`src/rtl/nmi_index_sweeper.sv`:
```
// rtl/nmi_index_sweeper.sv - index sweeper walking 0..last with valid/ready handshake and done pulse

module nBitIncrementor #(
    parameter int SIZE = 8
) (
    input  logic [SIZE-1:0] a,
    input  logic            carryIn,
    output logic [SIZE-1:0] sum,
    output logic            carryOut
);
    localparam int PAIRS = SIZE / 2;

    logic [PAIRS:0] c;

    assign c[0] = carryIn;

    // Two-bit ripple cells; each cell propagates only when both its bits are ones.
    for (genvar i = 0; i < PAIRS; i++) begin : g_pair
        assign sum[2*i]     = a[2*i] ^ c[i];
        assign sum[2*i+1]   = a[2*i+1] ^ (a[2*i] & c[i]);
        assign c[i+1]       = c[i] & a[2*i] & a[2*i+1];
    end

    assign carryOut = c[PAIRS];
endmodule

module nmi_index_sweeper #(
    parameter int SIZE = 8
) (
    input  logic            clk,
    input  logic            rst,
    input  logic            start,
    input  logic            abort,
    input  logic [SIZE-1:0] last,
    input  logic            ready,
    output logic [SIZE-1:0] idx,
    output logic            valid,
    output logic            busy,
    output logic            done
);
    typedef enum logic [1:0] {
        S_IDLE = 2'd0,
        S_RUN  = 2'd1,
        S_DONE = 2'd2
    } state_t;

    state_t          state, state_d;
    logic [SIZE-1:0] idx_q, idx_d;
    logic [SIZE-1:0] last_q, last_d;
    logic [SIZE-1:0] inc_sum;
    logic            inc_carry;

    nBitIncrementor #(.SIZE(SIZE)) u_inc (
        .a        (idx_q),
        .carryIn  (1'b1),
        .sum      (inc_sum),
        .carryOut (inc_carry)
    );

    always_ff @(posedge clk) begin
        if (rst) begin
            state  <= S_IDLE;
            idx_q  <= '0;
            last_q <= '0;
        end else begin
            state  <= state_d;
            idx_q  <= idx_d;
            last_q <= last_d;
        end
    end

    always_comb begin
        state_d = state;
        idx_d   = idx_q;
        last_d  = last_q;
        case (state)
            S_IDLE: begin
                if (start) begin
                    last_d  = last;
                    idx_d   = '0;
                    state_d = S_RUN;
                end
            end
            S_RUN: begin
                if (abort) begin
                    idx_d   = '0;
                    state_d = S_IDLE;
                end else if (ready) begin
                    // A carry out means idx is all ones, which can only be last_q; treat it as the end.
                    if (idx_q == last_q || inc_carry) begin
                        state_d = S_DONE;
                    end else begin
                        idx_d = inc_sum;
                    end
                end
            end
            S_DONE: begin
                state_d = S_IDLE;
            end
            default: begin
                idx_d   = '0;
                state_d = S_IDLE;
            end
        endcase
    end

    assign idx   = idx_q;
    assign valid = (state == S_RUN);
    assign busy  = (state == S_RUN);
    assign done  = (state == S_DONE);
endmodule

```
`config.mk`:
```
export PLATFORM = asap7
export DESIGN_NAME = nmi_index_sweeper
export DESIGN_NICKNAME = d
export VERILOG_FILES = /design/src/rtl/nmi_index_sweeper.sv
export SDC_FILE = /design/constraint.sdc
export NUM_CORES = 1
export LEC_CHECK = 0
export BUFFER_PORTS_ARGS = -buffer_cell BUFx2_ASAP7_75t_R
export CAP_MARGIN = 20
export CORE_MARGIN = 1.2
export CORE_UTILIZATION = 50
export CORNER = WC
export CTS_CLUSTER_DIAMETER = 5
export CTS_CLUSTER_SIZE = 20
export DETAILED_ROUTE_END_ITERATION = 7
export GPL_TIMING_DRIVEN = 0
export PLACE_DENSITY = 0.77
export SKIP_CTS_REPAIR_TIMING = 1
export SLEW_MARGIN = 30
export SYNTH_ARGS = -nofsm -noshare
export SYNTH_HDL_FRONTEND = slang
export SYNTH_SLANG_ARGS = --single-unit
```
`constraint.sdc`:
```
# times in ps, capacitances in fF
create_clock -name clk -period 440 [get_ports clk]
set_clock_uncertainty 10 [all_clocks]
set_input_delay 22 -clock clk [delete_from_list [all_inputs] [get_ports clk]]
set_output_delay 22 -clock clk [all_outputs]
set_load 10 [all_outputs]
```
`asap7_excerpts/config.mk`:
```
# From asap7/config.mk (excerpt)
# The design's config.mk overrides what is set with ?=.
export DONT_USE_CELLS          = *x1p*_ASAP7* *xp*_ASAP7*
export DONT_USE_CELLS          += SDF* ICG*
export PLACE_DENSITY ?= 0.60
export MIN_ROUTING_LAYER       ?= M2
export MIN_CLK_ROUTING_LAYER   ?= M4
export MAX_ROUTING_LAYER       ?= M7
```
`asap7_excerpts/tech.lef`:
```
# From asap7/lef/asap7_tech_1x_201209.lef (excerpt)
LAYER M1
  TYPE ROUTING ;
  DIRECTION VERTICAL ;
  PITCH 0.036 ;
  WIDTH 0.018 ;
END M1
LAYER M2
  TYPE ROUTING ;
  DIRECTION HORIZONTAL ;
  WIDTH 0.018 ;
  PITCH 0.045 0.036 ;
END M2
LAYER M3
  TYPE ROUTING ;
  DIRECTION VERTICAL ;
  PITCH 0.036 ;
  WIDTH 0.018 ;
END M3
LAYER M4
  TYPE ROUTING ;
  DIRECTION HORIZONTAL ;
  PITCH 0.048 ;
  WIDTH 0.024 ;
END M4
LAYER M5
  TYPE ROUTING ;
  DIRECTION VERTICAL ;
  PITCH 0.048 ;
  WIDTH 0.024 ;
END M5
LAYER M6
  TYPE ROUTING ;
  DIRECTION HORIZONTAL ;
  PITCH 0.064 ;
  WIDTH 0.032 ;
END M6
LAYER M7
  TYPE ROUTING ;
  DIRECTION VERTICAL ;
  PITCH 0.064 ;
  WIDTH 0.032 ;
  TYPE ROUTING ;
  DIRECTION VERTICAL ;
END M7
# From asap7/lef/asap7sc7p5t_28_R_1x_220121a.lef (excerpt)
SITE asap7sc7p5t
  CLASS CORE ;
  SIZE 0.054 BY 0.270 ;
END asap7sc7p5t
```
`asap7_excerpts/setRC.tcl`:
```
# From asap7/setRC.tcl (excerpt)
# Resistance in kohm and capacitance in fF, per um of wire. Final timing uses extracted values instead.
set_layer_rc -layer M2 -resistance 4.62311E-02 -capacitance 1.84542E-01
set_layer_rc -layer M3 -resistance 3.63251E-02 -capacitance 1.53955E-01
set_layer_rc -layer M4 -resistance 2.03083E-02 -capacitance 1.89434E-01
set_layer_rc -layer M5 -resistance 1.93005E-02 -capacitance 1.71593E-01
set_layer_rc -layer M6 -resistance 1.18619E-02 -capacitance 1.76146E-01
set_layer_rc -layer M7 -resistance 1.25311E-02 -capacitance 1.47030E-01
set_wire_rc -signal -resistance 3.23151E-02 -capacitance 1.73323E-01
set_wire_rc -clock -resistance 5.13971E-02 -capacitance 1.44549E-01
```
`asap7_excerpts/cells.lib`:
```
/* Excerpt of the cell library that the flow read, with its values unchanged. It holds, for a
   selection of cell families, the type with the most total area after synthesis (run 1). It also
   covers part of the worst setup path after synthesis (run 1). Some of that path's arcs have their
   delay table, with only the index points near the path's slews and loads. Of an arc's conditions,
   only those that set its delay on the path are kept. The other tables are samples, cut to their
   first index points. Units and nominal conditions, the same in each file, are given once. Other
   cells, attributes and tables are omitted. */
/* asap7/lib/NLDM/asap7sc7p5t_INVBUF_RVT_SS_nldm_220122.lib.gz */
library (asap7sc7p5t_INVBUF_RVT_SS_nldm_211120) {
  delay_model : table_lookup;
  capacitive_load_unit (1,ff);
  leakage_power_unit : "1pW";
  time_unit : "1ps";
  voltage_unit : "1V";
  nom_temperature : 100;
  nom_voltage : 0.63;
  operating_conditions (PVT_0P63V_100C) {
    process : 1;
    temperature : 100;
    voltage : 0.63;
  }
  lu_table_template (delay_template_7x7_x1) {
    variable_1 : input_net_transition;
    variable_2 : total_output_net_capacitance;
  }
  cell (BUFx6f_ASAP7_75t_R) {
    area : 0.1458;
    pin (Y) {
      direction : output;
      function : "A";
      timing () {
        related_pin : "A";
        timing_sense : positive_unate;
        timing_type : combinational;
        cell_rise (delay_template_7x7_x1) {
          index_1 ("40, 80, 160, 320");
          index_2 ("2.88, 5.76, 11.52");
          values ( \
            "32.6793, 36.4116, 43.1712", \
            "41.9632, 45.89, 52.7456", \
            "55.0518, 59.2984, 66.3618", \
            "72.2747, 77.3622, 84.9622" \
          );
        }
      }
    }
    pin (A) {
      direction : input;
      capacitance : 1.11924;
      rise_capacitance : 1.11924;
      fall_capacitance : 1.11802;
    }
  }
}
/* asap7/lib/NLDM/asap7sc7p5t_OA_RVT_SS_nldm_211120.lib.gz */
library (asap7sc7p5t_OA_RVT_SS_nldm_211120) {
  lu_table_template (delay_template_7x7_x1) {
    variable_1 : input_net_transition;
    variable_2 : total_output_net_capacitance;
  }
  cell (OA211x2_ASAP7_75t_R) {
    area : 0.11664;
    leakage_power () {
      value : 2244.72;
    }
    pin (Y) {
      direction : output;
      function : "(A1 * B * C) + (A2 * B * C)";
    }
    pin (A1) {
      direction : input;
      capacitance : 0.452518;
      rise_capacitance : 0.450054;
      fall_capacitance : 0.452518;
    }
    pin (A2) {
      direction : input;
      capacitance : 0.481403;
      rise_capacitance : 0.481403;
      fall_capacitance : 0.480953;
    }
    pin (B) {
      direction : input;
      capacitance : 0.364942;
      rise_capacitance : 0.364942;
      fall_capacitance : 0.359935;
    }
    pin (C) {
      direction : input;
      capacitance : 0.375156;
      rise_capacitance : 0.375156;
      fall_capacitance : 0.368269;
    }
  }
  cell (OAI22x1_ASAP7_75t_R) {
    area : 0.1458;
    pin (Y) {
      direction : output;
      function : "(!A1 * !A2) + (!B1 * !B2)";
      timing () {
        related_pin : "B1";
        timing_sense : negative_unate;
        timing_type : combinational;
        when : "(A1 * A2 * !B2)";
        cell_rise (delay_template_7x7_x1) {
          index_1 ("40, 80");
          index_2 ("2.88, 5.76");
          values ( \
            "40.3159, 58.6152", \
            "49.3085, 68.9248" \
          );
        }
      }
    }
    pin (A1) {
      direction : input;
      capacitance : 0.986373;
      rise_capacitance : 0.978498;
      fall_capacitance : 0.986373;
    }
    pin (A2) {
      direction : input;
      capacitance : 1.12479;
      rise_capacitance : 1.12479;
      fall_capacitance : 1.12278;
    }
    pin (B1) {
      direction : input;
      capacitance : 0.900174;
      rise_capacitance : 0.900174;
      fall_capacitance : 0.897666;
    }
    pin (B2) {
      direction : input;
      capacitance : 1.03847;
      rise_capacitance : 1.03847;
      fall_capacitance : 1.02743;
    }
  }
}
/* asap7/lib/NLDM/asap7sc7p5t_SEQ_RVT_SS_nldm_220123.lib */
library (asap7sc7p5t_SEQ_RVT_SS_nldm_220123) {
  lu_table_template (delay_template_7x7) {
    variable_1 : input_net_transition;
    variable_2 : total_output_net_capacitance;
  }
  power_lut_template (passive_power_template_7x1) {
    variable_1 : input_transition_time;
  }
  cell (DFFHQNx1_ASAP7_75t_R) {
    area : 0.2916;
    leakage_power () {
      value : 3148.24;
    }
    pin (QN) {
      direction : output;
      function : "IQN";
      timing () {
        related_pin : "CLK";
        timing_sense : non_unate;
        timing_type : rising_edge;
        cell_fall (delay_template_7x7) {
          index_1 ("5, 10");
          index_2 ("1.44, 2.88, 5.76");
          values ( \
            "77.2515, 90.3294, 109.369", \
            "79.0601, 92.1511, 111.196" \
          );
        }
      }
    }
    pin (CLK) {
      direction : input;
      capacitance : 0.446638;
      rise_capacitance : 0.446567;
      fall_capacitance : 0.446638;
      internal_power () {
        when : "(!D * !QN)";
        fall_power (passive_power_template_7x1) {
          index_1 ("5, 10, 20");
          values ( \
            "0.451302, 0.449199, 0.445102" \
          );
        }
      }
    }
    pin (D) {
      direction : input;
      capacitance : 0.524726;
      rise_capacitance : 0.524726;
      fall_capacitance : 0.518657;
    }
    ff (IQN,IQNN) {
      clocked_on : "CLK";
      next_state : "!D";
    }
  }
}
/* asap7/lib/NLDM/asap7sc7p5t_SIMPLE_RVT_SS_nldm_211120.lib.gz */
library (asap7sc7p5t_SIMPLE_RVT_SS_nldm_211120) {
  lu_table_template (delay_template_7x7_x1) {
    variable_1 : input_net_transition;
    variable_2 : total_output_net_capacitance;
  }
  power_lut_template (power_template_7x7_x1) {
    variable_1 : input_transition_time;
    variable_2 : total_output_net_capacitance;
  }
  cell (AND4x2_ASAP7_75t_R) {
    area : 0.11664;
    pin (Y) {
      direction : output;
      function : "(A * B * C * D)";
      timing () {
        related_pin : "C";
        timing_sense : positive_unate;
        timing_type : combinational;
        cell_rise (delay_template_7x7_x1) {
          index_1 ("20, 40");
          index_2 ("1.44, 2.88");
          values ( \
            "54.8597, 62.2487", \
            "58.8038, 66.2032" \
          );
        }
      }
    }
    pin (A) {
      direction : input;
      capacitance : 0.551918;
      rise_capacitance : 0.551509;
      fall_capacitance : 0.551918;
    }
    pin (B) {
      direction : input;
      capacitance : 0.510145;
      rise_capacitance : 0.510145;
      fall_capacitance : 0.500609;
    }
    pin (C) {
      direction : input;
      capacitance : 0.506516;
      rise_capacitance : 0.506516;
      fall_capacitance : 0.496073;
    }
    pin (D) {
      direction : input;
      capacitance : 0.524189;
      rise_capacitance : 0.524189;
      fall_capacitance : 0.512559;
    }
  }
  cell (NAND2x1_ASAP7_75t_R) {
    area : 0.08748;
    leakage_power () {
      value : 1019.9;
    }
    pin (Y) {
      direction : output;
      function : "(!A) + (!B)";
    }
    pin (A) {
      direction : input;
      capacitance : 0.924899;
      rise_capacitance : 0.924899;
      fall_capacitance : 0.89242;
    }
    pin (B) {
      direction : input;
      capacitance : 0.924444;
      rise_capacitance : 0.924352;
      fall_capacitance : 0.924444;
    }
  }
  cell (OR3x2_ASAP7_75t_R) {
    area : 0.10206;
    pin (Y) {
      direction : output;
      function : "(A) + (B) + (C)";
      timing () {
        related_pin : "A";
        timing_sense : positive_unate;
        timing_type : combinational;
        cell_fall (delay_template_7x7_x1) {
          index_1 ("20, 40, 80, 160");
          index_2 ("2.88, 5.76");
          values ( \
            "60.5037, 70.6478", \
            "65.664, 75.7995", \
            "76.9385, 87.0434", \
            "93.5856, 104.203" \
          );
        }
      }
    }
    pin (A) {
      direction : input;
      capacitance : 0.54974;
      rise_capacitance : 0.54974;
      fall_capacitance : 0.548778;
    }
    pin (B) {
      direction : input;
      capacitance : 0.50876;
      rise_capacitance : 0.501622;
      fall_capacitance : 0.50876;
    }
    pin (C) {
      direction : input;
      capacitance : 0.538296;
      rise_capacitance : 0.529822;
      fall_capacitance : 0.538296;
    }
  }
  cell (OR5x1_ASAP7_75t_R) {
    area : 0.11664;
    pin (Y) {
      direction : output;
      function : "(A) + (B) + (C) + (D) + (E)";
      timing () {
        related_pin : "E";
        timing_sense : positive_unate;
        timing_type : combinational;
        cell_fall (delay_template_7x7_x1) {
          index_1 ("10, 20, 40");
          index_2 ("0.72, 1.44, 2.88");
          values ( \
            "71.802, 78.8959, 90.0949", \
            "73.7134, 80.7947, 91.9709", \
            "76.7967, 83.8743, 95.0801" \
          );
        }
      }
    }
    pin (A) {
      direction : input;
      capacitance : 0.483058;
      rise_capacitance : 0.483058;
      fall_capacitance : 0.480976;
    }
    pin (B) {
      direction : input;
      capacitance : 0.434739;
      rise_capacitance : 0.428503;
      fall_capacitance : 0.434739;
    }
    pin (C) {
      direction : input;
      capacitance : 0.433194;
      rise_capacitance : 0.425076;
      fall_capacitance : 0.433194;
    }
    pin (D) {
      direction : input;
      capacitance : 0.434474;
      rise_capacitance : 0.424912;
      fall_capacitance : 0.434474;
    }
    pin (E) {
      direction : input;
      capacitance : 0.47167;
      rise_capacitance : 0.461119;
      fall_capacitance : 0.47167;
    }
  }
  cell (XOR2x2_ASAP7_75t_R) {
    area : 0.16038;
    leakage_power () {
      value : 3291.53;
    }
    pin (Y) {
      direction : output;
      function : "(A * !B) + (!A * B)";
      internal_power () {
        related_pin : "B";
        when : "!A";
        rise_power (power_template_7x7_x1) {
          index_1 ("5, 10, 20");
          index_2 ("1.44, 2.88, 5.76");
          values ( \
            "0.156537, 0.161325, 0.166706", \
            "0.155576, 0.160171, 0.165596", \
            "0.154277, 0.158689, 0.164011" \
          );
        }
      }
    }
    pin (A) {
      direction : input;
      capacitance : 0.847255;
      rise_capacitance : 0.783507;
      fall_capacitance : 0.847255;
    }
    pin (B) {
      direction : input;
      capacitance : 0.901156;
      rise_capacitance : 0.901156;
      fall_capacitance : 0.893152;
    }
  }
}
```
# Word level (Yosys, flattened, before mapping)
# Cells that the tools add are included.
[word_totals] wordCells=41 reg_bits=18 out_inout_bits=11 input_bits=13
[classes] n_mux=10 bitwise_logic=16 n_eq_ne=7 reduce_logical=5
[op_table] op="2-to-1 mux 8 bit" n=4
[op_table] op="case mux 8 bit (3 select lines)" n=1
[op_table] op="== test 8 bit" n=1
[op_table] op="2-to-1 mux 2 bit" n=4
[op_table] op="AND 1 bit" n=7
[op_table] op="XOR 1 bit" n=7
[op_table] op="!= test 3 bit, second input constant" n=2
[op_table] op="case mux 2 bit (2 select lines)" n=1
[op_table] op="AND reduction 4 bit" n=1
[op_table] op="!= test 3 x 2 -> 1 bit, second input constant" n=1
[op_table] op="AND reduction 3 bit" n=1
[op_table] op="== test 2 x 1 -> 1 bit, second input constant" n=1
[op_table] op="== test 2 bit, second input constant" n=1
[op_table] op="logical NOT 2 bit" n=1
[op_table] op="!= test 2 bit, second input constant" n=1
[op_table] op="inverter 1 bit" n=2
[op_table] op="AND reduction 2 bit" n=1
[op_table] op="logical OR 1 bit" n=1

# Logic depth before layout (Yosys ltp)
# Gate-level depths: netlist (run 1).
[depth] depth_word=12 depth_mapped=7 mapped_depth_nobuf=5

# Hierarchy
# From an unflattened synthesis (run 1), not the netlist that was laid out.
[unflattened] hier_cells=126 hier_area_um2=15.921
[modules_own_cells] module="nmi_index_sweeper" n_inst=1 area_per_inst_um2=13.836 seq_area_each_um2=5.249 cells_per_inst=110
[modules_own_cells] module="nBitIncrementor" n_inst=1 area_per_inst_um2=2.085 seq_area_each_um2=0.000 cells_per_inst=16

# Worst setup path before layout (run 1)
# Ideal clock, no wire load.
[synth_path] kind="flip-flop to flip-flop" start="register idx_q[0], in the netlist idx[0]" end="register state[1]" n_path_buf=1 setup_time_ps=30.0 period_less_slack_ps=459.0 slack_ps=-19.0 path_stages_with_launch=6 arrival_time_ps=419.0 required_ps=400.0 cell_sequence="DFFHQNx1 OR3x2 OR5x1 OAI22x1 BUFx6f AND4x2"
[synth_between] elab_chain_cells=10 elab_cells_between_ends=11 classes_between="2 x eq/ne; 7 x bitwise; 2 x reduce/logical"
[synth_rtl] element="start, declared" line_no="48" rtl="logic [SIZE-1:0] idx_q, idx_d;"
[synth_rtl] element="start signal, assigned" line_no="67" rtl="idx_q <= idx_d;"
[synth_rtl] element="AND 1 bit (7 in series)" line_no="21" rtl="assign c[i+1] = c[i] & a[2*i] & a[2*i+1];"
[synth_rtl] element="logical OR 1 bit (*)" line_no="90" rtl="if (idx_q == last_q || inc_carry) begin"
[synth_rtl] element="!= test 3 x 2 -> 1 bit (no source line) (*)"
[synth_rtl] element="AND reduction 3 bit (no source line) (*)"
[synth_rtl] element="end signal, assigned" line_no="66" rtl="state <= state_d;"
[synth_rtl] element="end, declared" line_no="47" rtl="state_t state, state_d;"
# Every way passes the cells marked *; elsewhere a longest branch is shown, timed or not.
# A chain may end at the register's enable or synchronous reset.

# Final worst setup path (run 1)
[layout_path] start="register idx_q[0], in the netlist idx[0]" end="register idx_q[2], in the netlist idx[2]"
[layout_between] elab_chain_cells=10 elab_cells_between_ends=16 classes_between="2 x eq/ne; 4 x mux; 8 x bitwise; 2 x reduce/logical"
[layout_rtl] element="AND 1 bit (7 in series)" line_no="21"
[layout_rtl] element="logical OR 1 bit" line_no="90"
[layout_rtl] element="!= test 3 bit (no source line)"
[layout_rtl] element="AND reduction 4 bit (no source line)"
# Parallel ways exist; a longest one is shown, timed or not. The select of a mux whose other input is x is not followed.

# Use of the excerpt's cells after synthesis (run 1)
[synth_cells_by_type] cell="DFFHQNx1" n=18 total_area_um2=5.249
[synth_cells_by_type] cell="XOR2x2" n=8 total_area_um2=1.283
[synth_cells_by_type] cell="OA211x2" n=10 total_area_um2=1.166
[synth_cells_by_type] cell="NAND2x1" n=11 total_area_um2=0.962
[synth_cells_by_type] cell="OR5x1" n=4 total_area_um2=0.467
[synth_cells_by_type] cell="BUFx6f" n=1 total_area_um2=0.146
[synth_cells_by_type] cell="OAI22x1" n=1 total_area_um2=0.146
[synth_cells_by_type] cell="AND4x2" n=1 total_area_um2=0.117
[synth_cells_by_type] cell="OR3x2" n=1 total_area_um2=0.102
[synth_cells_by_type] cell="other types (20)" n=72 total_area_um2=6.736
[synth_cells_by_type] cell="all cells" n=127 total_area_um2=16.373

# Cell delays on the worst setup path before layout (run 1)
# Ideal clock, no wire load.
[synth_launch] kind="flip-flop to flip-flop" launch_clock_arrival_ps=0.0
[synth_arcs] cell="DFFHQNx1" pins="CLK->QN" edge_in_out="rise->fall" input_slew_ps=0.0 load_cap_fF=4.04 cell_delay_ps=96.2 t_out_ps=96.2
[synth_arcs] cell="OR3x2" pins="A->Y" edge_in_out="fall->fall" input_slew_ps=65.7 load_cap_fF=3.65 cell_delay_ps=75.6 t_out_ps=171.8
[synth_arcs] cell="OR5x1" pins="E->Y" edge_in_out="fall->fall" input_slew_ps=35.3 load_cap_fF=2.10 cell_delay_ps=88.2 t_out_ps=260.1
[synth_arcs] cell="OAI22x1" pins="B1->Y" edge_in_out="fall->rise" input_slew_ps=41.2 load_cap_fF=5.00 cell_delay_ps=54.0 t_out_ps=314.1
[synth_arcs] cell="BUFx6f" pins="A->Y" edge_in_out="rise->rise" input_slew_ps=92.3 load_cap_fF=9.61 cell_delay_ps=52.6 t_out_ps=366.7
[synth_arcs] cell="AND4x2" pins="C->Y" edge_in_out="rise->rise" input_slew_ps=31.2 load_cap_fF=0.52 cell_delay_ps=52.4 t_out_ps=419.0
[synth_capture] arrival_time_ps=419.0 required_ps=400.0 slack_ps=-19.0

==> reports/results.txt, run 1 <==
status: complete, but fails checks
failing checks: setup timing
GR Util All Layers: 6.31%
drt drc: 0
Synthesized Nets: 140
Critical Path RT: 485 ps
final setup vio count: 4
Longest Clk Path Bufs: 2
Synth Register Bits: 18
min-delay src: ready
Setup WS post-layout: -5.81 ps
Flop pwr share: 47.7%
Buf/Inv on CP: 2
latest clock arrival within the worst-skew pair: 69 ps
post-route ant nets: 0
Crit path max-delay family: flip-flops
Die Ht: 8.12 microns
Worst slew margin: 70.1%
IR drop worst, VDD: 2.86 mV
first-pass GRT wire length: 548 microns
CP max-delay cell: DFFHQNx1
period utilisation layout: 101%
RSZ-0062 raised after global routing: true
Clk pwr share: 24.1%
Die Wd: 8.12 microns
CP most frequent cell: BUFx3
FP Rows: 20
R2R depth: 7
total chip power: 87.6 uW
Worst R2R Setup Slack: -6 ps
Inserted Clock Buffers: 3
total congestion overflow: 0
largest fanout on the critical path: 7
post-detail-place hpwl: 255 microns
Max Cap Viol: 0
Avg Cell Area, Syn: 0.129 sq um
synthesized area: 16.4 sq um
Final Critical Period: 446 ps
post-DR wirelength/cell: 1.63 microns
top_reg_cell synth: DFFHQNx1
Fill cells: 165
gpl congestion: 0.473
core region area: 30.6 sq um
LEAKAGE: 265 nW
setup TNS: -11.5 ps
initial core utilization: 53.5%
H-tree depth: 1
synth warn: 1
critical path, cell by cell: BUFx3 -> XOR2x2 -> OR4x1 -> OAI22x1 -> BUFx3 -> AND3x1 -> OA31x2
TritonRoute pass-1 iters: 2
commonest non-fill, non-tap cell in the layout: BUFx2
vias per inst: 6.23
area of the multi-input gates: 9.39 sq um
ys async rst share: 0%
WP data arrival: 491 ps
Cells on Worst Hold Path: 4
area grow syn2layout: 26.6%
switch share: 29.9%
Comb power frac: 28.3%
Seq. cell area: 5.25 sq um
r2r endpoint: idx[2]$_SDFFE_PP0P_
n_diodes: 0
IO buf count: 22
largest net degree at the start of global routing: 11
crit end category: flip-flop
io pins: 24
Synth cell types: 29
Power Dens Cells: 4220 nW/um^2
max incr delay on CP: 106 ps
die area: 66.0 sq um
share of post-route cells with drive strength above 1: 54.4%
CTS sink cnt: 18
fin nets: 183
Worst Hold Class: in -> reg
Slew Limit Fails: 0
TritonCTS clock tree: done
Worst-path clk slew: 52 ps
Hold Path End: state[0]$_SDFFE_PP0P_
pre-CTS setup slack: -40.6 ps
FMAX: 2240 MHz
cell-internal power: 61.1 uW
via count: 1302
worst r2r src: idx[0]$_SDFFE_PP0P_
sw power: 26.2 uW
final hold violations: 0
number of global-route vias before repair: 1242
sequential element share of the synthesized area: 32.1%
commonest cells after routing, fill and taps aside: 50 x BUFx2, 18 x DFFHQNx1, 12 x INVx1, 11 x NAND2x1, 10 x OA211x2
critical path launch point type: flip-flop
Post-Route WL: 340 microns
Clk Tree Root Cell: BUFx2
instance count of the mapped netlist: 127
worst slew pin tran: 95.6 ps
CP Class: reg -> reg
DRT iter0 DRCs: 15
-- state kept, by name, indices dropped and copies added, names as in the netlist --
name,count
last_q,8
state,2
idx,8
-- metrics by stage --
stage               cells  hold WS [ps]  utilization (%)  cell area, sq um
global placement      189          47.5             62.5              19.1
finish                209          10.7             67.7              20.7
CTS                   193         -35.8             63.6              19.5
global route          209          7.06             67.7              20.7
detailed placement    189          49.3             62.5              19.1
floorplan             127          19.2                -              16.4
-- layer usage --
metal  wire (microns)  up-vias  share of wire (%)  global-route usage [%]
M1                  -      524                  -                       -
M2                121      690                 36                    12.1
M3                179       72                 53                    13.8
M4                 26       16                7.6                    2.71
M5                 13        0                3.8                    1.89
M6                  0        0                  0                       0
M7                  0        -                  0                       0
-- cells in the mapped netlist (4+ instances only) --
library cell,instances,share of area (%)
OR3x1,5,2.7
NAND2x1,11,5.9
OAI21x1,4,2.8
AND2x2,4,2.1
INVx1,13,3.5
XOR2x2,8,7.8
OR5x1,4,2.8
NOR3x1,6,5.9
OA211x2,10,7.1
BUFx2,13,5.8
DFFHQNx1,18,32
AOI21x1,4,2.8
-- power by group through the flow --
stage	registers (mW)	logic, mW	clock network [mW]
finish	0.0417	0.0247	0.0211
global route	0.0419	0.0259	0.0224
CTS	0.0418	0.0224	0.0214
detailed placement	0.0434	0.0223	0
global placement	0.0434	0.0220	0
floorplan	0.0432	0.0185	0
-- logic make-up (layout without fill, tap and decap cells) --
group	count (synthesis)	count (layout)	synth area share, %
AND/OR/NAND/NOR	44	44	28.1
XOR/XNOR	8	8	7.84
flip-flops	18	18	32.1
AO/OA/AOI/OAI	29	29	21.3
buffers and inverters	28	70	10.7
-- cell type report --
class | count | share of cell area (%)
Buffer | 14 | 5.34
Tap cell | 40 | 5.63
Timing Repair Buffer | 39 | 14.0
Multi-Input combinational cell | 81 | 45.3
Inverter | 13 | 2.81
Sequential cell | 18 | 25.3
Clock buffer | 4 | 1.62
-- worst reg2reg max path, stage delays in order, from the launching register on --
cell and delay (ps):
DFFHQNx1 106, BUFx3 42, XOR2x2 39, OR4x1 64
OAI22x1 50, BUFx3 45, AND3x1 38, OA31x2 40
-- worst max path at each step --
stage                   startpoint                    end  slack [ps]  cells past startpoint
4_1_cts        idx[0]$_SDFFE_PP0P_    idx[5]$_SDFFE_PP0P_         -51                      6
3_3_place_gp   idx[0]$_SDFFE_PP0P_  state[1]$_SDFFE_PP0P_         -37                      5
6_report       idx[0]$_SDFFE_PP0P_    idx[2]$_SDFFE_PP0P_          -6                      7
5_1_grt        idx[0]$_SDFFE_PP0P_    idx[2]$_SDFFE_PP0P_         -20                      7
2_1_floorplan  idx[0]$_SDFFE_PP0P_  state[1]$_SDFFE_PP0P_         -12                      5
3_5_place_dp   idx[0]$_SDFFE_PP0P_    idx[5]$_SDFFE_PP0P_         -41                      6
(Power assumes the default switching activity.)
==> run 2, diff against run 1 <==
--- a/config.mk
+++ b/config.mk
@@ -8,13 +8,12 @@
 export BUFFER_PORTS_ARGS = -buffer_cell BUFx2_ASAP7_75t_R
 export CAP_MARGIN = 20
 export CORE_MARGIN = 1.2
-export CORE_UTILIZATION = 50
+export CORE_UTILIZATION = 38
 export CORNER = WC
 export CTS_CLUSTER_DIAMETER = 5
 export CTS_CLUSTER_SIZE = 20
 export DETAILED_ROUTE_END_ITERATION = 7
 export GPL_TIMING_DRIVEN = 0
-export PLACE_DENSITY = 0.77
 export SKIP_CTS_REPAIR_TIMING = 1
 export SLEW_MARGIN = 30
 export SYNTH_ARGS = -nofsm -noshare
==> run 2 against run 1 <==
Compared with the run above: die area rose by 22%; clock-buffer cell count decreased by 1; via count fell by 4.3%; total power is 4.3% lower; the run now ends clean; worst setup slack better by 9.6 ps; critical endpoint unchanged; critical path type unchanged; critical path depth fell by 1; cell area rose by 1.5%; worst hold slack improved by 3.9 ps; non-clock buffer count is 3 higher; routed wire length down 3.8%; cell count increased by 3.8%.
==> reports/results.txt, run 2 (synthesis results as in run 1) <==
status: finished, final reports clean
R2R depth: 6 (-1)
vias per inst: 5.74 (-7.8%)
Crit path max-delay family: simple AND/OR/NAND/NOR gates
cell depth of the worst setup path: 6 (-1)
M3 wire len: 162 microns (-9.5%)
Worst-path clk slew: 46 ps (-6 ps)
Slew Limit Fails: 0 (unchanged)
switch share: 29.8% (-0.11 points)
max incr delay on CP: 111 ps (+5 ps)
DRT iter0 DRCs: 32 (+17)
Flop pwr share: 49.8% (+2.1 points)
critical path, cell by cell: OR3x2 -> OR5x1 -> OAI22x1 -> BUFx3 -> AND3x1 -> OA31x2
die area: 80.4 sq um (+22%)
worst slew pin tran: 84.2 ps (-11.4 ps)
critical path launch point type: flip-flop
IO buf count: 22 (unchanged)
final setup vio count: 0 (-4)
FP Rows: 23 (+15%)
total chip power: 83.8 uW (-4.3%)
core region area: 40.2 sq um (+31%)
Power Dens Cells: 3980 nW/um^2 (-5.8%)
largest net degree at the start of global routing: 11 (unchanged)
sw power: 25.0 uW (-4.7%)
n_diodes: 0 (unchanged)
Worst Hold Class: in -> reg
Final Critical Period: 436 ps (-9.63 ps)
TritonCTS clock tree: done
commonest cells after routing, fill and taps aside: 54 x BUFx2, 18 x DFFHQNx1, 12 x INVx1, 11 x NAND2x1, 10 x OA211x2
total congestion overflow: 0 (unchanged)
post-detail-place hpwl: 249 microns (-2.4%)
setup TNS: 0 ps (+11.5 ps)
post-DR wirelength/cell: 1.51 microns (-7.4%)
CP Class: reg -> reg
Post-Route WL: 327 microns (-3.8%)
CTS sink cnt: 18 (unchanged)
post-route ant nets: 0 (unchanged)
Inserted Clock Buffers: 3 (unchanged)
Die Ht: 8.96 microns (+10%)
post-layout util: 52.3% (-15 points)
Max Cap Viol: 0 (unchanged)
crit end category: flip-flop
Critical Path RT: 481 ps (-4 ps)
latest clock arrival within the worst-skew pair: 65 ps (-4 ps)
Buf/Inv on CP: 1 (-1)
initial core utilization: 40.7% (-13 points)
Top Layer Used: M5
WP data arrival: 477 ps (-14 ps)
via count: 1246 (-4.3%)
FMAX: 2290 MHz (+2.2%)
H-tree depth: 1 (unchanged)
IR drop worst, VDD: 1.65 mV (-42%)
LEAKAGE: 268 nW (+1.2%)
CP max-delay cell: DFFHQNx1
TritonRoute pass-1 iters: 2 (unchanged)
M2 wire length: 124 microns (+2.5%)
commonest non-fill, non-tap cell in the layout: BUFx2
number of global-route vias before repair: 1157 (-6.8%)
drt drc: 0 (unchanged)
wire length on M4: 27 microns (+3.8%)
Comb power frac: 30.2% (+1.9 points)
Clk pwr share: 19.9% (-4.2 points)
Die Wd: 8.96 microns (+10%)
first-pass GRT wire length: 510 microns (-6.9%)
gpl congestion: 0.496 (+4.9%)
Clk Tree Root Cell: BUFx2
GR Util All Layers: 4.99% (-1.3 points)
Cells on Worst Hold Path: 4 (unchanged)
cell-internal power: 58.5 uW (-4.2%)
RSZ-0062 raised after global routing: true
largest fanout on the critical path: 6 (-1)
final hold violations: 0 (unchanged)
area grow syn2layout: 28.6%
Longest Clk Path Bufs: 2 (unchanged)
io pins: 24 (unchanged)
period utilisation layout: 99.1% (-2.2 points)
Worst slew margin: 73.7% (+3.6 points)
fin nets: 186 (+1.6%)
share of post-route cells with drive strength above 1: 55.0% (+0.53 points)
[run 2: cell count changes in the layout (fill, tap and decap cells not counted), sizes merged]
cell / before / now
BUF: 57 / 59
[run 2: final cells by class]
| class | instances | area [sq um] |
|---|---|---|
| Sequential cell | 18 | 5.25 |
| Multi-Input combinational cell | 81 | 9.39 |
| Tap cell | 46 | 1.34 |
| Inverter | 13 | 0.583 |
| Buffer | 14 | 1.11 |
| Clock buffer | 3 | 0.219 |
| Fill cell | 230 | 19.2 |
| Timing Repair Buffer | 42 | 3.16 |
[run 2: stage by stage]
step / setup WS (ps) / area (sq um) / cells / hold WS [ps]
after floorplan: -11.6 / 16.4 / 127 / 19.2
after global placement: -41.4 / 19.3 / 195 / 48.4
after detailed placement: -41.4 / 19.3 / 195 / 49.9
after CTS: -48.1 / 19.5 / 198 / -29.9
after global routing: -5.93 / 21.1 / 217 / 10.6
final: 3.82 / 21.1 / 217 / 14.7
[run 2: routing by layer]
metal | vias to the layer above | GRT usage [%]
M6 | 0 | 0
M1 | 529 | -
M7 | - | 0
M5 | 0 | 1.47
M3 | 53 | 9.92
M4 | 15 | 2.29
M2 | 649 | 10.6
[run 2: worst register-to-register path, stage delays in order, from the launching register on]
cell and delay, ps:
DFFHQNx1 111, OR3x2 68, OR5x1 69, OAI22x1 45, BUFx3 42, AND3x1 37, OA31x2 39
[run 2: power by group through the flow]
stage	clock (mW)	sequential [mW]	combinational (mW)
2_1_floorplan	0	0.0432	0.0185
3_3_place_gp	0	0.0435	0.0220
3_5_place_dp	0	0.0435	0.0223
4_1_cts	0.0172	0.0419	0.0223
5_1_grt	0.0183	0.0418	0.0266
6_report	0.0167	0.0417	0.0253
[run 2: path summary, 6_finish.rpt]
check,slack (ps),startpoint,to
setup / recovery,4,idx[0]$_SDFFE_PP0P_,idx[2]$_SDFFE_PP0P_
hold / removal,15,ready,state[0]$_SDFFE_PP0P_
setup reg to reg,4,idx[0]$_SDFFE_PP0P_,idx[2]$_SDFFE_PP0P_
hold reg to reg,120,idx[7]$_SDFFE_PP0P_,idx[7]$_SDFFE_PP0P_
==> run 3, diff against run 2 <==
--- a/config.mk
+++ b/config.mk
@@ -7,13 +7,16 @@
 export LEC_CHECK = 0
 export BUFFER_PORTS_ARGS = -buffer_cell BUFx2_ASAP7_75t_R
 export CAP_MARGIN = 20
+export CELL_PAD_IN_SITES_DETAIL_PLACEMENT = 0
+export CELL_PAD_IN_SITES_GLOBAL_PLACEMENT = 1
 export CORE_MARGIN = 1.2
-export CORE_UTILIZATION = 38
+export CORE_UTILIZATION = 39
 export CORNER = WC
 export CTS_CLUSTER_DIAMETER = 5
 export CTS_CLUSTER_SIZE = 20
 export DETAILED_ROUTE_END_ITERATION = 7
 export GPL_TIMING_DRIVEN = 0
+export PLACE_DENSITY_LB_ADDON = 0.1
 export SKIP_CTS_REPAIR_TIMING = 1
 export SLEW_MARGIN = 30
 export SYNTH_ARGS = -nofsm -noshare
==> run 3 against run 2 <==
Compared with the run above: combinational power is essentially flat; routed wire length is the same; cell area shrank 1.2%; clock power grew 2%; largest cell class unchanged.
==> reports/results.txt, run 3 (synthesis results as in run 1) <==
Comb power frac: 30.1% (about the same)
post-layout util: 52.1% (-0.22 points)
non-filler instance count after layout: 212 (-2.3%)
Crit. Startpoint: state[0]$_SDFFE_PP0P_
TritonCTS clock tree: done
Worst-path clk slew: 49 ps (+3 ps)
Seq. cell area: 5.25 sq um (unchanged)
Power Dens Cells: 4050 nW/um^2 (+1.8%)
CTS sink cnt: 18 (unchanged)
worst slew pin tran: 82.6 ps (-1.60 ps)
LEAKAGE: 267 nW (-0.64%)
FP Rows: 23 (unchanged)
Critical Path RT: 476 ps (-5 ps)
critical path, cell by cell: INVx2 -> OR3x1 -> BUFx2 -> AO21x2 -> OR5x2 -> OAI21x1
Worst R2R Setup Slack: 6 ps (+2 ps)
share of post-route cells with drive strength above 1: 54.2% (-0.75 points)
via count: 1222 (-1.9%)
Post-Route WL: 327 microns (unchanged)
CP max-delay cell: DFFHQNx1
cell-internal power: 58.6 uW (+0.12%)
post-detail-place hpwl: 248 microns (-0.52%)
core region area: 39.9 sq um (-0.83%)
initial core utilization: 41.0% (+0.34 points)
Worst slew margin: 74.2% (+0.50 points)
min-delay src: start
total congestion overflow: 0 (unchanged)
max incr delay on CP: 104 ps (-7 ps)
gpl congestion: 0.496 (unchanged)
CP Class: reg -> reg
crit end category: flip-flop
DRT iter0 DRCs: 17 (-47%)
IO buf count: 22 (unchanged)
latest clock arrival within the worst-skew pair: 68 ps (+3 ps)
Final Critical Period: 434 ps (-2.15 ps)
Clk Tree Root Cell: BUFx2
H-tree depth: 1 (unchanged)
Inst Count DP: 195 (unchanged)
Longest Clk Path Bufs: 2 (unchanged)
IR drop worst, VDD: 1.14 mV (-31%)
number of global-route vias before repair: 1146 (-0.95%)
FMAX: 2300 MHz (+0.50%)
status: finished, final reports clean
first-pass GRT wire length: 537 microns (+5.3%)
Fill cells: 225 (-2.2%)
TritonRoute pass-1 iters: 2 (unchanged)
n_diodes: 0 (unchanged)
Flop pwr share: 49.5% (-0.3 points)
post-route ant nets: 0 (unchanged)
largest fanout on the critical path: 10 (+4)
final setup vio count: 0 (unchanged)
Max Cap Viol: 0 (unchanged)
period utilisation layout: 98.6% (-0.49 points)
GR Util All Layers: 5.48% (+0.49 points)
post-DR wirelength/cell: 1.54 microns (+2.4%)
drt drc: 0 (unchanged)
largest net degree at the start of global routing: 11 (unchanged)
sw power: 25.4 uW (+1.7%)
Die Ht: 8.88 microns (-0.95%)
RSZ-0062 raised after global routing: true
Die Wd: 8.88 microns (-0.95%)
total chip power: 84.2 uW (+0.57%)
Slew Limit Fails: 0 (unchanged)
die area: 78.8 sq um (-1.9%)
area grow syn2layout: 27.0%
Crit path max-delay family: simple AND/OR/NAND/NOR gates
worst r2r src: state[0]$_SDFFE_PP0P_
final hold violations: 0 (unchanged)
area of the multi-input gates: 9.39 sq um (unchanged)
WP data arrival: 470 ps (-7 ps)
commonest cells after routing, fill and taps aside: 51 x BUFx2, 18 x DFFHQNx1, 11 x INVx1, 11 x NAND2x1, 10 x OA211x2
Clk pwr share: 20.3% (+0.4 points)
fin nets: 181 (-2.7%)
switch share: 30.1% (+0.32 points)
Buf/Inv on CP: 2 (+1)
commonest non-fill, non-tap cell in the layout: BUFx2
io pins: 24 (unchanged)
critical path launch point type: flip-flop
design area: 20.8 sq um (-1.2%)
Inserted Clock Buffers: 3 (unchanged)
WHS: 11.4 ps (-3.27 ps)
area post-placement: 19.3 sq um (unchanged)
vias per inst: 5.76 (+0.39%)
Worst Hold Class: in -> reg
==> run 3: cell types whose count changed in the layout (fill, tap and decap cells not counted) <==
cell,previous run,this run
BUFx12f,0,1
BUFx2,54,51
BUFx3,3,1
INVx2,1,2
INVx1,12,11
BUFx6f,2,1
==> run 3: worst register-to-register path: cells and delay by family, from the launching register on <==
family,cells,stage delay [ps]
flip-flops,1,104
AO/OA/AOI/OAI,2,78
buffers and inverters,2,82
AND/OR/NAND/NOR,2,138
==> run 3: path summary, 6_finish.rpt <==
path	to	cells after the start
hold / removal	state[0]$_SDFFE_PP0P_	3
setup reg to reg	idx[3]$_SDFFE_PP0P_	6
hold reg to reg	state[0]$_SDFFE_PP0P_	1
setup / recovery	idx[3]$_SDFFE_PP0P_	6
==> run 3: per-layer routing <==
metal  global-route usage, %  wire [microns]  up-vias
M7                         0               0        -
M6                         0               0        0
M5                      2.08              14        0
M4                      2.78              20       16
M3                      10.7             157       43
M2                      11.3             135      644
M1                         -               -      519
==> run 3: metrics by stage <==
step / worst slack, ps / TNS, ps
6_report: 5.97 / 0
5_1_grt: -6.49 / -21.3
4_1_cts: -53.5 / -424
3_5_place_dp: -44.2 / -368
3_3_place_gp: -44.5 / -375
2_1_floorplan: -11.6 / -51.4
==> run 3: cell type report <==
type,count,area share (%)
multi-input cells,81,45.2
flip-flops and latches,18,25.2
repair buffers,37,13.4
well taps,46,6.45
inverters,13,2.88
plain buffers,14,5.82
clock buffers,3,1.05
==> run 3: power groups by stage <==
| stage | Combinational, mW | Sequential (mW) | Clock (mW) |
|---|---|---|---|
| finish | 0.0254 | 0.0417 | 0.0171 |
| global route | 0.0266 | 0.0418 | 0.0192 |
| CTS | 0.0223 | 0.0419 | 0.0180 |
| detailed placement | 0.0222 | 0.0435 | 0 |
| global placement | 0.0221 | 0.0435 | 0 |
| floorplan | 0.0185 | 0.0432 | 0 |
